==> config.mk <==
export PLATFORM = asap7
export DESIGN_NAME = sense_hold_timer_flat
export DESIGN_NICKNAME = d
export VERILOG_FILES = /design/src/rtl/sense_hold_timer_if.sv /design/src/rtl/sense_hold_timer.sv /design/src/flat_wrapper.sv
export SDC_FILE = /design/constraint.sdc
export NUM_CORES = 1
export LEC_CHECK = 0
export BUFFER_PORTS_ARGS = -buffer_cell BUFx2_ASAP7_75t_R
export CAP_MARGIN = 20
export CORE_MARGIN = 1
export CORE_UTILIZATION = 65
export CORNER = BC
export CTS_BUF_LIST = BUFx8_ASAP7_75t_R
export CTS_CLUSTER_DIAMETER = 40
export DETAILED_ROUTE_END_ITERATION = 16
export GPL_ROUTABILITY_DRIVEN = 0
export HOLD_SLACK_MARGIN = 2.0
export MAX_ROUTING_LAYER = M5
export PLACE_DENSITY_LB_ADDON = 0.05
export SLEW_MARGIN = 20
export SYNTH_ARGS = -nofsm -noshare
export SYNTH_HDL_FRONTEND = slang
export SYNTH_SLANG_ARGS = --single-unit
export TNS_END_PERCENT = 50
==> constraint.sdc <==
# times in ps, capacitances in fF
create_clock -name clk -period 660 [get_ports clk]
set_input_delay 33 -clock clk [delete_from_list [all_inputs] [get_ports clk]]
set_output_delay 33 -clock clk [all_outputs]
set_load 0.5 [all_outputs]
==> src/rtl/sense_hold_timer_if.sv <==
// Sense/hold timer bus: per-channel sense inputs and the hold status outputs.
// Signalling is level/pulse based with no handshake: sense is a raw level the
// timer samples every clock; busy/remaining are levels, done/tick are one-clk
// pulses. state_dbg mirrors each channel FSM (1 = HOLD) for checkers.
interface sense_hold_timer_if #(
  parameter int NUM_CH = 4,
  parameter int CNT_W  = 4
);
  logic [NUM_CH-1:0]       sense;
  logic [NUM_CH-1:0]       busy;
  logic [NUM_CH-1:0]       done;
  logic [NUM_CH*CNT_W-1:0] remaining;
  logic                    tick;
  logic [NUM_CH-1:0]       state_dbg;

  modport master (
    output sense,
    input  busy, done, remaining, tick, state_dbg
  );

  modport slave (
    input  sense,
    output busy, done, remaining, tick, state_dbg
  );
endinterface

==> src/rtl/sense_hold_timer.sv <==
// Multi-channel sense/hold timer. A shared prescaler produces a tick every
// DIV clocks; each channel synchronizes its sense input, detects a rising
// edge and then holds busy for HOLD_TICKS ticks, pulsing done on expiry.
// Optional feature: define HOLD_RETRIGGER_EN to let a new rise during a hold
// reload the tick counter instead of being ignored.
module sense_hold_timer #(
  parameter int NUM_CH     = 4,
  parameter int DIV        = 50000000,
  parameter int HOLD_TICKS = 5,
  parameter int CNT_W      = 4
) (
  input logic              clk,
  input logic              Reset,
  sense_hold_timer_if.slave bus
);

  localparam int PW = (DIV > 1) ? $clog2(DIV) : 1;
  localparam logic [PW-1:0]    PRE_LAST  = PW'(DIV - 1);
  localparam logic [CNT_W-1:0] HOLD_LOAD = CNT_W'(HOLD_TICKS);
  localparam logic [CNT_W-1:0] CNT_ONE   = CNT_W'(1);

`ifdef HOLD_RETRIGGER_EN
  localparam bit RETRIGGER = 1'b1;
`else
  localparam bit RETRIGGER = 1'b0;
`endif

  typedef enum logic {S_IDLE = 1'b0, S_HOLD = 1'b1} state_t;

  logic [PW-1:0]     pre_cnt;
  logic              tick;
  logic [NUM_CH-1:0] sync1, sync2, hist, rise;

  state_t            state_q [NUM_CH];
  state_t            state_d [NUM_CH];
  logic [CNT_W-1:0]  rem_q   [NUM_CH];
  logic [CNT_W-1:0]  rem_d   [NUM_CH];
  logic [NUM_CH-1:0] done_q, done_d;

  // Free-running prescaler, wraps after DIV-1.
  always_ff @(posedge clk or posedge Reset) begin
    if (Reset) begin
      pre_cnt <= '0;
    end else if (pre_cnt == PRE_LAST) begin
      pre_cnt <= '0;
    end else begin
      pre_cnt <= pre_cnt + PW'(1);
    end
  end

  // Tick is forced low in reset so DIV=1 still shows tick=0 while held.
  assign tick = (pre_cnt == PRE_LAST) && !Reset;

  // Two-stage synchronizer plus history stage for rise detection.
  always_ff @(posedge clk or posedge Reset) begin
    if (Reset) begin
      sync1 <= '0;
      sync2 <= '0;
      hist  <= '0;
    end else begin
      sync1 <= bus.sense;
      sync2 <= sync1;
      hist  <= sync2;
    end
  end

  assign rise = sync2 & ~hist;

  // Per-channel FSM, counter and done registers.
  always_ff @(posedge clk or posedge Reset) begin
    if (Reset) begin
      for (int i = 0; i < NUM_CH; i++) begin
        state_q[i] <= S_IDLE;
        rem_q[i]   <= '0;
      end
      done_q <= '0;
    end else begin
      for (int i = 0; i < NUM_CH; i++) begin
        state_q[i] <= state_d[i];
        rem_q[i]   <= rem_d[i];
      end
      done_q <= done_d;
    end
  end

  // Next-state: load on rise, count down on tick, expire at the last tick.
  always_comb begin
    done_d = '0;
    for (int i = 0; i < NUM_CH; i++) begin
      state_d[i] = state_q[i];
      rem_d[i]   = rem_q[i];
      case (state_q[i])
        S_IDLE: begin
          // A coincident tick is deliberately not applied on the load cycle.
          if (rise[i]) begin
            state_d[i] = S_HOLD;
            rem_d[i]   = HOLD_LOAD;
          end
        end
        S_HOLD: begin
          if (RETRIGGER && rise[i]) begin
            // Reload wins over a coincident final tick: no expiry, no done.
            rem_d[i] = HOLD_LOAD;
          end else if (tick) begin
            // <= 1 also catches a corrupted zero so the count never wraps.
            if (rem_q[i] <= CNT_ONE) begin
              state_d[i] = S_IDLE;
              rem_d[i]   = '0;
              done_d[i]  = 1'b1;
            end else begin
              rem_d[i] = rem_q[i] - CNT_ONE;
            end
          end
        end
        default: begin
          state_d[i] = S_IDLE;
          rem_d[i]   = '0;
        end
      endcase
    end
  end

  // Output mapping from the registered channel state.
  for (genvar g = 0; g < NUM_CH; g++) begin : g_out
    assign bus.busy[g]                      = (state_q[g] == S_HOLD);
    assign bus.state_dbg[g]                 = state_q[g];
    assign bus.remaining[g*CNT_W +: CNT_W]  = rem_q[g];
  end

  assign bus.done = done_q;
  assign bus.tick = tick;

endmodule

==> src/flat_wrapper.sv <==
// flat-port wrapper written by rule: the top's interface ports become plain ports
module sense_hold_timer_flat 
#(
  parameter int NUM_CH     = 4,
  parameter int DIV        = 50000000,
  parameter int HOLD_TICKS = 5,
  parameter int CNT_W      = 4
)
  (clk, Reset, bus_sense, bus_busy, bus_done, bus_remaining, bus_tick, bus_state_dbg);
  sense_hold_timer_if #(.NUM_CH(NUM_CH), .CNT_W(CNT_W)) bus_i ();
  input logic clk;
  input logic Reset;
  input wire logic [$bits(bus_i.sense)-1:0] bus_sense;
  output wire logic [$bits(bus_i.busy)-1:0] bus_busy;
  output wire logic [$bits(bus_i.done)-1:0] bus_done;
  output wire logic [$bits(bus_i.remaining)-1:0] bus_remaining;
  output wire logic [$bits(bus_i.tick)-1:0] bus_tick;
  output wire logic [$bits(bus_i.state_dbg)-1:0] bus_state_dbg;
  assign bus_i.sense = bus_sense;
  assign bus_busy = bus_i.busy;
  assign bus_done = bus_i.done;
  assign bus_remaining = bus_i.remaining;
  assign bus_tick = bus_i.tick;
  assign bus_state_dbg = bus_i.state_dbg;
  sense_hold_timer #(.NUM_CH(NUM_CH), .DIV(DIV), .HOLD_TICKS(HOLD_TICKS), .CNT_W(CNT_W)) u_core (.clk(clk), .Reset(Reset), .bus(bus_i));
endmodule
==> results of run 1 <==
[placed cells by master (no fill, tap or decap), types with 7 or more instances in the layout]
master,synthesis,routed
AND4x1,7,7
AND3x1,20,20
INVx1,41,42
AND2x2,7,7
NOR2x1,7,7
OR3x1,24,24
OR4x1,14,14
BUFx8,0,11
TIEHIx1,1,62
OAI21x1,8,8
DFFASRHQNx1,62,62
BUFx2,8,39
NAND2x1,16,16
OR2x2,7,7
XOR2x2,9,9
[critical path: cells and delay by family, from the launching register on]
| family | cells | cell delay [ps] |
|---|---|---|
| AND/OR/NAND/NOR | 3 | 127 |
| flip-flops | 1 | 55 |
| buffers and inverters | 1 | 26 |
[metal layers]
metal	vias up	track usage	part of all wire
M1	1073	-	-
M2	1568	0.200	0.34
M3	173	0.182	0.52
M4	29	0.0239	0.097
M5	0	0.0423	0.039
M6	0	-	0
M7	-	-	0
[report_power, final]
group	switching, mW	internal, mW
Sequential	0.00132	0.0972
Clock	0.0522	0.0776
Combinational	0.00835	0.00245
[final cells by class]
class,instances,area share
tie,62,0.0528
timing repair buffer,39,0.0554
multi-input combinational,160,0.322
clock inverter,5,0.00597
clock buffer,11,0.0375
tap,58,0.0330
sequential,62,0.458
inverter,41,0.0352
[cell usage after synthesis]
master       instances  share of area
AND2x2               7          0.014
AND3x1              20          0.041
AND3x2               2         0.0048
AND4x1               7          0.017
AND5x1               5          0.014
AO21x1               4         0.0081
AO22x1               1         0.0031
AOI211x1             4          0.016
AOI21x1              4          0.011
BUFx2                8          0.014
BUFx3                1         0.0020
BUFx4f               1         0.0027
BUFx6f               2         0.0068
DFFASRHQNx1         62           0.55
INVx1               41          0.042
NAND2x1             16          0.033
NOR2x1               7          0.014
NOR3x1               1         0.0037
OA211x2              2         0.0054
OA21x2               6          0.014
OAI21x1              8          0.022
OR2x2                7          0.014
OR3x1               24          0.049
OR3x2                3         0.0071
OR4x1               14          0.033
OR4x2                1         0.0027
OR5x1                5          0.014
TIEHIx1              1         0.0010
XNOR2x2              3          0.011
XOR2x2               9          0.034
[sequential cells by signal (all words and copies together) (netlist names)]
register / count
u_core.bus.busy: 4
u_core.bus.done: 4
u_core.bus.remaining: 16
u_core.hist: 4
u_core.pre_cnt: 26
u_core.sync1: 4
u_core.sync2: 4
[worst min-delay path by stage]
stage | slack (ps) | depth (start not counted) | from | end
floorplan | 23 | 0 | bus_sense[0] | u_core.sync1[0]
global placement | 31 | 1 | u_core.sync1[2] | u_core.sync2[2]
detailed placement | 31 | 1 | u_core.sync1[3] | u_core.sync2[3]
CTS | 3 | 2 | bus_sense[3] | u_core.sync1[3]
global route | 3 | 2 | bus_sense[2] | u_core.sync1[2]
finish | 5 | 2 | bus_sense[2] | u_core.sync1[2]
[logic make-up after synthesis]
kind of cell / count (synthesis) / synth area share
other cells: 1 / 0.00102
buf+inv: 53 / 0.0669
simple gates: 119 / 0.260
compound gates: 29 / 0.0798
flops: 62 / 0.547
xor+xnor: 12 / 0.0448
[through the flow]
stage	hold slack [ps]	setup slack [ps]	power, mW	util	std cells
global placement	31.1	418	0.110	0.768	417
CTS	3.13	377	0.240	0.808	437
detailed placement	31.1	414	0.111	0.768	417
floorplan	23.0	438	0.109	-	337
global route	2.89	368	0.246	0.809	438
finish	4.59	376	0.239	0.809	438
[timing repair]
| action | 4_1_cts | 5_1_grt |
|---|---|---|
| resized for setup | 0 | 0 |
| hold buffers | 4 | 1 |
| endpoints found under the hold margin | 4 | 1 |
==> flow_metrics.tcl, run 1 <==
set metrics [dict create \
    wl_per_cell_um 1.58 \
    antenna_cells 0 \
    io_buffer_count 34 \
    cts_made_buffers 9 \
    startpoint "u_core.pre_cnt[12]" \
    dp.final_hpwl_um 500 \
    slew-limit-headroom 0.321 \
    m2_length_um 239 \
    die_w_um 10.1 \
    report.final.slew_viol_count 0 \
    final.period_utilization 0.430 \
    max_stage_delay_ps 62 \
    crit_path_end "bus_tick" \
    hold_viol_final 0 \
    coreArea_um2 63.4 \
    clock_latency_ps 39 \
    yosysSeqAreaShare 0.547 \
    rr_worst_depth 5 \
    netlist_area_um2 43.0 \
    cts_tree "done" \
    fin_setup_tns_ps 0 \
    rr_endpoint "u_core.bus.remaining[13]" \
    drt_pass1_iterations 4 \
    rsz0062_at_grt "false" \
    cts.htree.levels 3 \
    vias_per_cell 6.49 \
    r2r-start "u_core.pre_cnt[12]" \
    power_density_nw_per_um2 4660 \
    grtUsageTotal 0.119 \
    startpoint_type "register" \
    grt_max_degree 63 \
    wl_m4_um 67 \
    max_freq_mhz 3520 \
    critPathArrivalTime_ps 251 \
    ys_seq_elements 62 \
    outcome "finished, final reports clean" \
    ir_drop_mv 1.43 \
    setup_violations 0 \
    slowest_stage "AND4x1" \
    multi_input_area_um2 16.5 \
    path_class "register to output port" \
    dieHeight_um 10.1 \
    ant_nets 0 \
    drv_cap 0 \
    skew_ps 2.11 \
    vias 2843 \
    min_period_ps 284 \
    ios 35 \
    postCtsSetupBuffers 0 \
    grt_pass1_wl_mm 1.18 \
    path_cells "OR4x1 -> NOR3x1 -> AND4x1 -> BUFx2" \
    regArea_um2 23.5 \
    cts-root-buf "BUFx8" \
    p_leak_nw 24.9 \
    yosys_warnings 1 \
    dieArea_um2 103 \
    synthCells 276 \
    clock_path_buffers 2 \
    totalWireLength_um 694 \
    cts.sinks 62 \
    num_rows 29 \
    nNetsFinal 381 \
    floorplan.initialDensity 0.677 \
    m3WireLength_um 360 \
    path_max_fanout 18 \
    tightest_slew_ps 217 \
    worstPathRequired_ps 627 \
    syn_avg_cell_area_um2 0.156 \
    place_area_um2 48.7 \
    min_path_type "input port to register" \
    drt-initial-drc-count 70 \
    regToRegSetupSlack_ps 410 \
    area_growth_pct 19.5 \
    fill_cells 326 \
    grt_pass1_vias 2649 \
    final_layout_size_suffix_gt1_frac 0.247 \
    synth.distinct_cells 30 \
    fin_area_um2 51.3 \
    drc 0 \
    overflow 0 \
    crit_path_end_kind "output port" \
    cts.reportedPaths.clkPinSlew_ps 11 \
]
Power figures use the tool's default switching activity.
==> run 2: changes to the inputs <==
--- a/config.mk
+++ b/config.mk
@@ -8,7 +8,7 @@
 export BUFFER_PORTS_ARGS = -buffer_cell BUFx2_ASAP7_75t_R
 export CAP_MARGIN = 20
 export CORE_MARGIN = 1
-export CORE_UTILIZATION = 65
+export CORE_UTILIZATION = 60
 export CORNER = BC
 export CTS_BUF_LIST = BUFx8_ASAP7_75t_R
 export CTS_CLUSTER_DIAMETER = 40
==> constraint.sdc (replaced) <==
# times in ps, capacitances in fF
create_clock -name clk -period 270 [get_ports clk]
set_input_delay 13.5 -clock clk [delete_from_list [all_inputs] [get_ports clk]]
set_output_delay 13.5 -clock clk [all_outputs]
set_load 0.5 [all_outputs]
==> run 2 against run 1 <==
Count of clock-buffer cells in the layout stayed put. Critical endpoint is now u_core.pre_cnt[25]. Clock skew up 0.23 ps. Highest routed layer unchanged. Critical path depth is 1 higher. Critical path type is now register to register. Largest cell class unchanged. Final cell count rose by 3.0%.
==> flow_metrics.tcl, run 2 (synthesis results as in run 1) <==
set metrics [dict create \
    outcome "finished, final reports clean" \
    vias 2838 \
    nNetsFinal 392 \
    p_leak_nw 25.6 \
    drc 0 \
    rsz0062_at_grt "false" \
    totalWireLength_um 670 \
    slew-limit-headroom 0.391 \
    final_layout_size_suffix_gt1_frac 0.265 \
    min_path_type "input port to register" \
    coreArea_um2 70.5 \
    mostFrequentLayoutCells "62 x DFFASRHQNx1, 62 x TIEHIx1, 46 x BUFx2" \
    clock_path_buffers 2 \
    dieHeight_um 10.5 \
    die_w_um 10.5 \
    r2r-start "u_core.pre_cnt[0]" \
    floorplan.initialDensity 0.609 \
    grt-busiest-layer "M2" \
    crit_path_end_kind "register" \
    cts.sinks 62 \
    io_buffer_count 34 \
    worst-path-stages 5 \
    wl_per_cell_um 1.49 \
    grt_util_m3 0.153 \
    fin_area_um2 52.2 \
    p_int_uw 432 \
    tightest_slew_ps 195 \
    path_class "register to register" \
    path_cells "OR4x1 -> OR3x1 -> OR4x1 -> OA211x2 -> AO21x1" \
    place_ws_ps 36.1 \
    setup_ws_ps 32.5 \
    ios 35 \
    p_sw_frac 0.250 \
    p_seq_frac 0.419 \
    dpl.cell_count 425 \
    ir_drop_mv 2.94 \
    rr_worst_depth 5 \
    max_freq_mhz 4210 \
    vias_per_cell 6.29 \
    critPathArrivalTime_ps 272 \
    worstPathRequired_ps 305 \
    hold_viol_final 0 \
    startpoint "u_core.pre_cnt[0]" \
    clock_latency_ps 39 \
    ant_nets 0 \
    dieArea_um2 109 \
    drv_cap 0 \
    regArea_um2 23.5 \
    cts_made_buffers 9 \
    path_max_fanout 11 \
    place_area_um2 49.2 \
    rr_endpoint "u_core.pre_cnt[25]" \
    crit_path_end "u_core.pre_cnt[25]" \
    slowest_stage "DFFASRHQNx1" \
    largest_reg_flops 26 \
    min_period_ps 238 \
    top_register "u_core.pre_cnt" \
    report.final.slew_viol_count 0 \
    grt_pass1_vias 2553 \
    crit_family "simple AND/OR/NAND/NOR gates" \
    startpoint_type "register" \
    skew_ps 2.34 \
    post-route-util 0.740 \
    cts.reportedPaths.clkPinSlew_ps 11 \
    grt_max_degree 63 \
    fin_total_pwr_uw 576 \
    power_density_nw_per_um2 11000 \
    max_stage_delay_ps 54 \
    grtUsageTotal 0.103 \
    cts.htree.levels 3 \
    regToRegSetupSlack_ps 32 \
    p_clk_frac 0.532 \
    use_m2 0.182 \
    setup_violations 0 \
    overflow 0 \
    cts_tree "done" \
    cts-root-buf "BUFx8" \
    p_sw_uw 144 \
    fin_setup_tns_ps 0 \
    power_frac_comb 0.050 \
    cp_common_cell "OR4x1" \
    cts_resized 0 \
    crit_buf_inv 0 \
    cts_hold_buf 12 \
    multi_input_area_um2 16.5 \
    m4_usage 0.0309 \
    drt_pass1_iterations 3 \
    fill_cells 344 \
    postCtsSetupBuffers 0 \
    num_rows 31 \
    antenna_cells 0 \
    dp.final_hpwl_um 499 \
    final.period_utilization 0.880 \
    grt_pass1_wl_mm 1.13 \
    hold_ws_ps 8.54 \
    fin_cells 451 \
    drt-initial-drc-count 65 \
    area_growth_pct 21.4 \
]
run 2: cell types whose count changed in the layout (fill, tap and decap cells not counted), sizes merged:
cell / change
INV: -2
BUF: +11
run 2: cell type report:
| type | count | share of cell area |
|---|---|---|
| tap | 62 | 0.0347 |
| tie | 62 | 0.0520 |
| timing repair buffer | 50 | 0.0710 |
| clock inverter | 3 | 0.00308 |
| clock buffer | 11 | 0.0369 |
| sequential | 62 | 0.451 |
| inverter | 41 | 0.0347 |
| multi-input combinational | 160 | 0.317 |
run 2: power by group through the flow:
stage          combinational, mW  clock [mW]  sequential (mW)
2_1_floorplan             0.0195           0            0.246
3_3_place_gp              0.0243           0            0.246
3_5_place_dp              0.0245           0            0.246
4_1_cts                   0.0283       0.308            0.241
5_1_grt                   0.0306       0.320            0.241
6_report                  0.0286       0.306            0.241
run 2: how the worst min path moves through the flow:
| stage | start | to | slack, ps | depth (start not counted) |
|---|---|---|---|---|
| 2_1_floorplan | bus_sense[0] | u_core.sync1[0] | 4 | 0 |
| 3_3_place_gp | bus_sense[0] | u_core.sync1[0] | 15 | 1 |
| 3_5_place_dp | bus_sense[0] | u_core.sync1[0] | 15 | 1 |
| 4_1_cts | bus_sense[2] | u_core.sync1[2] | 9 | 4 |
| 5_1_grt | bus_sense[3] | u_core.sync1[3] | 8 | 4 |
| 6_report | bus_sense[2] | u_core.sync1[2] | 9 | 4 |
run 2: per-layer routing:
metal,part of all wire,up-vias,wire length [um]
M1,-,1093,-
M2,0.39,1577,263
M3,0.49,139,330
M4,0.088,29,59
M5,0.025,0,17
M6,0,0,0
M7,0,-,0
run 2: worst reg2reg max path, stage delays in order, from the launching register on:
cell,delay (ps)
DFFASRHQNx1,54
OR4x1,47
OR3x1,47
OR4x1,42
OA211x2,27
AO21x1,16
==> run 3: changes to the inputs <==
--- a/config.mk
+++ b/config.mk
@@ -8,7 +8,7 @@
 export BUFFER_PORTS_ARGS = -buffer_cell BUFx2_ASAP7_75t_R
 export CAP_MARGIN = 20
 export CORE_MARGIN = 1
-export CORE_UTILIZATION = 60
+export CORE_UTILIZATION = 65
 export CORNER = BC
 export CTS_BUF_LIST = BUFx8_ASAP7_75t_R
 export CTS_CLUSTER_DIAMETER = 40
==> constraint.sdc (replaced) <==
# times in ps, capacitances in fF
create_clock -name clk -period 290 [get_ports clk]
set_input_delay 14.5 -clock clk [delete_from_list [all_inputs] [get_ports clk]]
set_output_delay 14.5 -clock clk [all_outputs]
set_load 0.5 [all_outputs]
==> run 3 against run 2 <==
Worst hold slack better by 1.2 ps. Routed wire length is 3.1% higher. Die area is 6.2% lower. Global-route usage is 1.4 points higher. Critical path depth is 1 lower. Flip-flop and latch count stayed put. Register-to-register slack better by 4 ps. Final area is 0.45% lower. Final cell count is 1.1% lower. Combinational power is 6% lower. Sequential share of layout area is 0.20 points higher.
==> flow_metrics.tcl, run 3 (synthesis results as in run 1) <==
set metrics [dict create \
    outcome "finished, final reports clean" \
    grt_max_degree 63 \
    drt_pass1_iterations 3 \
    die_w_um 10.1 \
    cts.htree.levels 3 \
    place_ws_ps 44.7 \
    dieHeight_um 10.1 \
    hold_ws_ps 9.70 \
    hold_viol_final 0 \
    drt-initial-drc-count 56 \
    mostFrequentLayoutCells "62 x DFFASRHQNx1, 62 x TIEHIx1, 46 x BUFx2" \
    clock_path_buffers 2 \
    coreArea_um2 63.4 \
    ant_nets 0 \
    slowest_stage "AND4x1" \
    drc 0 \
    final.period_utilization 0.928 \
    path_cells "OR4x1 -> NOR3x1 -> AND4x1 -> BUFx2" \
    vias_per_cell 6.46 \
    cts-root-buf "BUFx8" \
    max_stage_delay_ps 61 \
    dp.final_hpwl_um 498 \
    totalWireLength_um 691 \
    grtUsageTotal 0.116 \
    fin_setup_tns_ps 0 \
    skew_ps 2.23 \
    cts_made_buffers 9 \
    min_period_ps 269 \
    fill_cells 285 \
    power_density_nw_per_um2 10600 \
    startpoint_type "register" \
    critPathArrivalTime_ps 255 \
    nNetsFinal 389 \
    report.final.slew_viol_count 0 \
    grt_pass1_wl_mm 1.17 \
    vias 2883 \
    grt_pass1_vias 2668 \
    ir_drop_mv 4.22 \
    clock_latency_ps 40 \
    max_freq_mhz 3710 \
    cts_tree "done" \
    dieArea_um2 103 \
    num_rows 29 \
    p_leak_nw 25.3 \
    drv_cap 0 \
    antenna_cells 0 \
    multi_input_area_um2 16.5 \
    cts_resized 0 \
    cts.sinks 62 \
    post-route-util 0.819 \
    top_register "u_core.pre_cnt" \
    cts.reportedPaths.clkPinSlew_ps 12 \
    tightest_slew_ps 194 \
    setup_ws_ps 20.8 \
    io_buffer_count 34 \
    regArea_um2 23.5 \
    overflow 0 \
    setup_violations 0 \
    ios 35 \
    path_class "register to output port" \
    worstPathRequired_ps 276 \
    rsz0062_at_grt "false" \
    path_max_fanout 18 \
    floorplan.initialDensity 0.677 \
    wl_per_cell_um 1.55 \
    area_growth_pct 20.9 \
    largest_reg_flops 26 \
    crit_path_end_kind "output port" \
    slew-limit-headroom 0.394 \
    min_path_type "input port to register" \
    final_layout_size_suffix_gt1_frac 0.263 \
]
run 3: cell count changes in the layout (fill, tap and decap cells not counted), sizes merged:
cell / change
BUF: -3
INV: +2
run 3: cell type report:
class / count / share of cell area
timing repair buffer: 47 / 0.0663
sequential: 62 / 0.453
clock buffer: 11 / 0.0371
inverter: 41 / 0.0348
clock inverter: 5 / 0.00590
tie: 62 / 0.0522
multi-input combinational: 160 / 0.318
tap: 58 / 0.0326
run 3: final timing paths:
kind	startpoint	endpoint	slack, ps	cells past startpoint
setup / recovery	u_core.pre_cnt[12]	bus_tick	21	4
hold / removal	bus_sense[0]	u_core.sync1[0]	10	4
setup reg to reg	u_core.pre_cnt[12]	u_core.bus.remaining[13]	37	5
hold reg to reg	u_core.sync1[1]	u_core.sync2[1]	29	1
max in group asynchronous	Reset	u_core.pre_cnt[7]	225	2
min in group asynchronous	Reset	u_core.sync1[0]	25	2
run 3: timing repair:
action / 4_1_cts / 5_1_grt
setup endpoints to repair: 0 / 0
hold buffers: 12 / 0
setup buffers: 0 / 0
endpoints found under the hold margin: 4 / 0
run 3: power breakdown:
part / total [mW] / internal, mW / switching [mW]
Clock: 0.297 / 0.177 / 0.120
Sequential: 0.224 / 0.221 / 0.00305
Combinational: 0.0269 / 0.00714 / 0.0197
run 3: through the flow:
stage               power (mW)  instances  cell area [um^2]
finish                   0.548        446              51.9
global route             0.561        446              51.9
CTS                      0.549        446              51.9
detailed placement       0.252        418              48.8
global placement         0.251        418              48.8
floorplan                0.247        337              45.6
run 3: worst max-delay path: cells and delay by family (launching register included):
family | cells | cell delay, ps
and+or+nand+nor | 3 | 125
DFF | 1 | 55
buffers and inverters | 1 | 26
run 3: layer usage:
| metal | vias to the layer above | track usage | wire [um] |
|---|---|---|---|
| M1 | 1089 | - | - |
| M2 | 1593 | 0.198 | 239 |
| M3 | 171 | 0.181 | 360 |
| M4 | 30 | 0.0227 | 65 |
| M5 | 0 | 0.0363 | 26 |
| M6 | 0 | - | 0 |
| M7 | - | - | 0 |
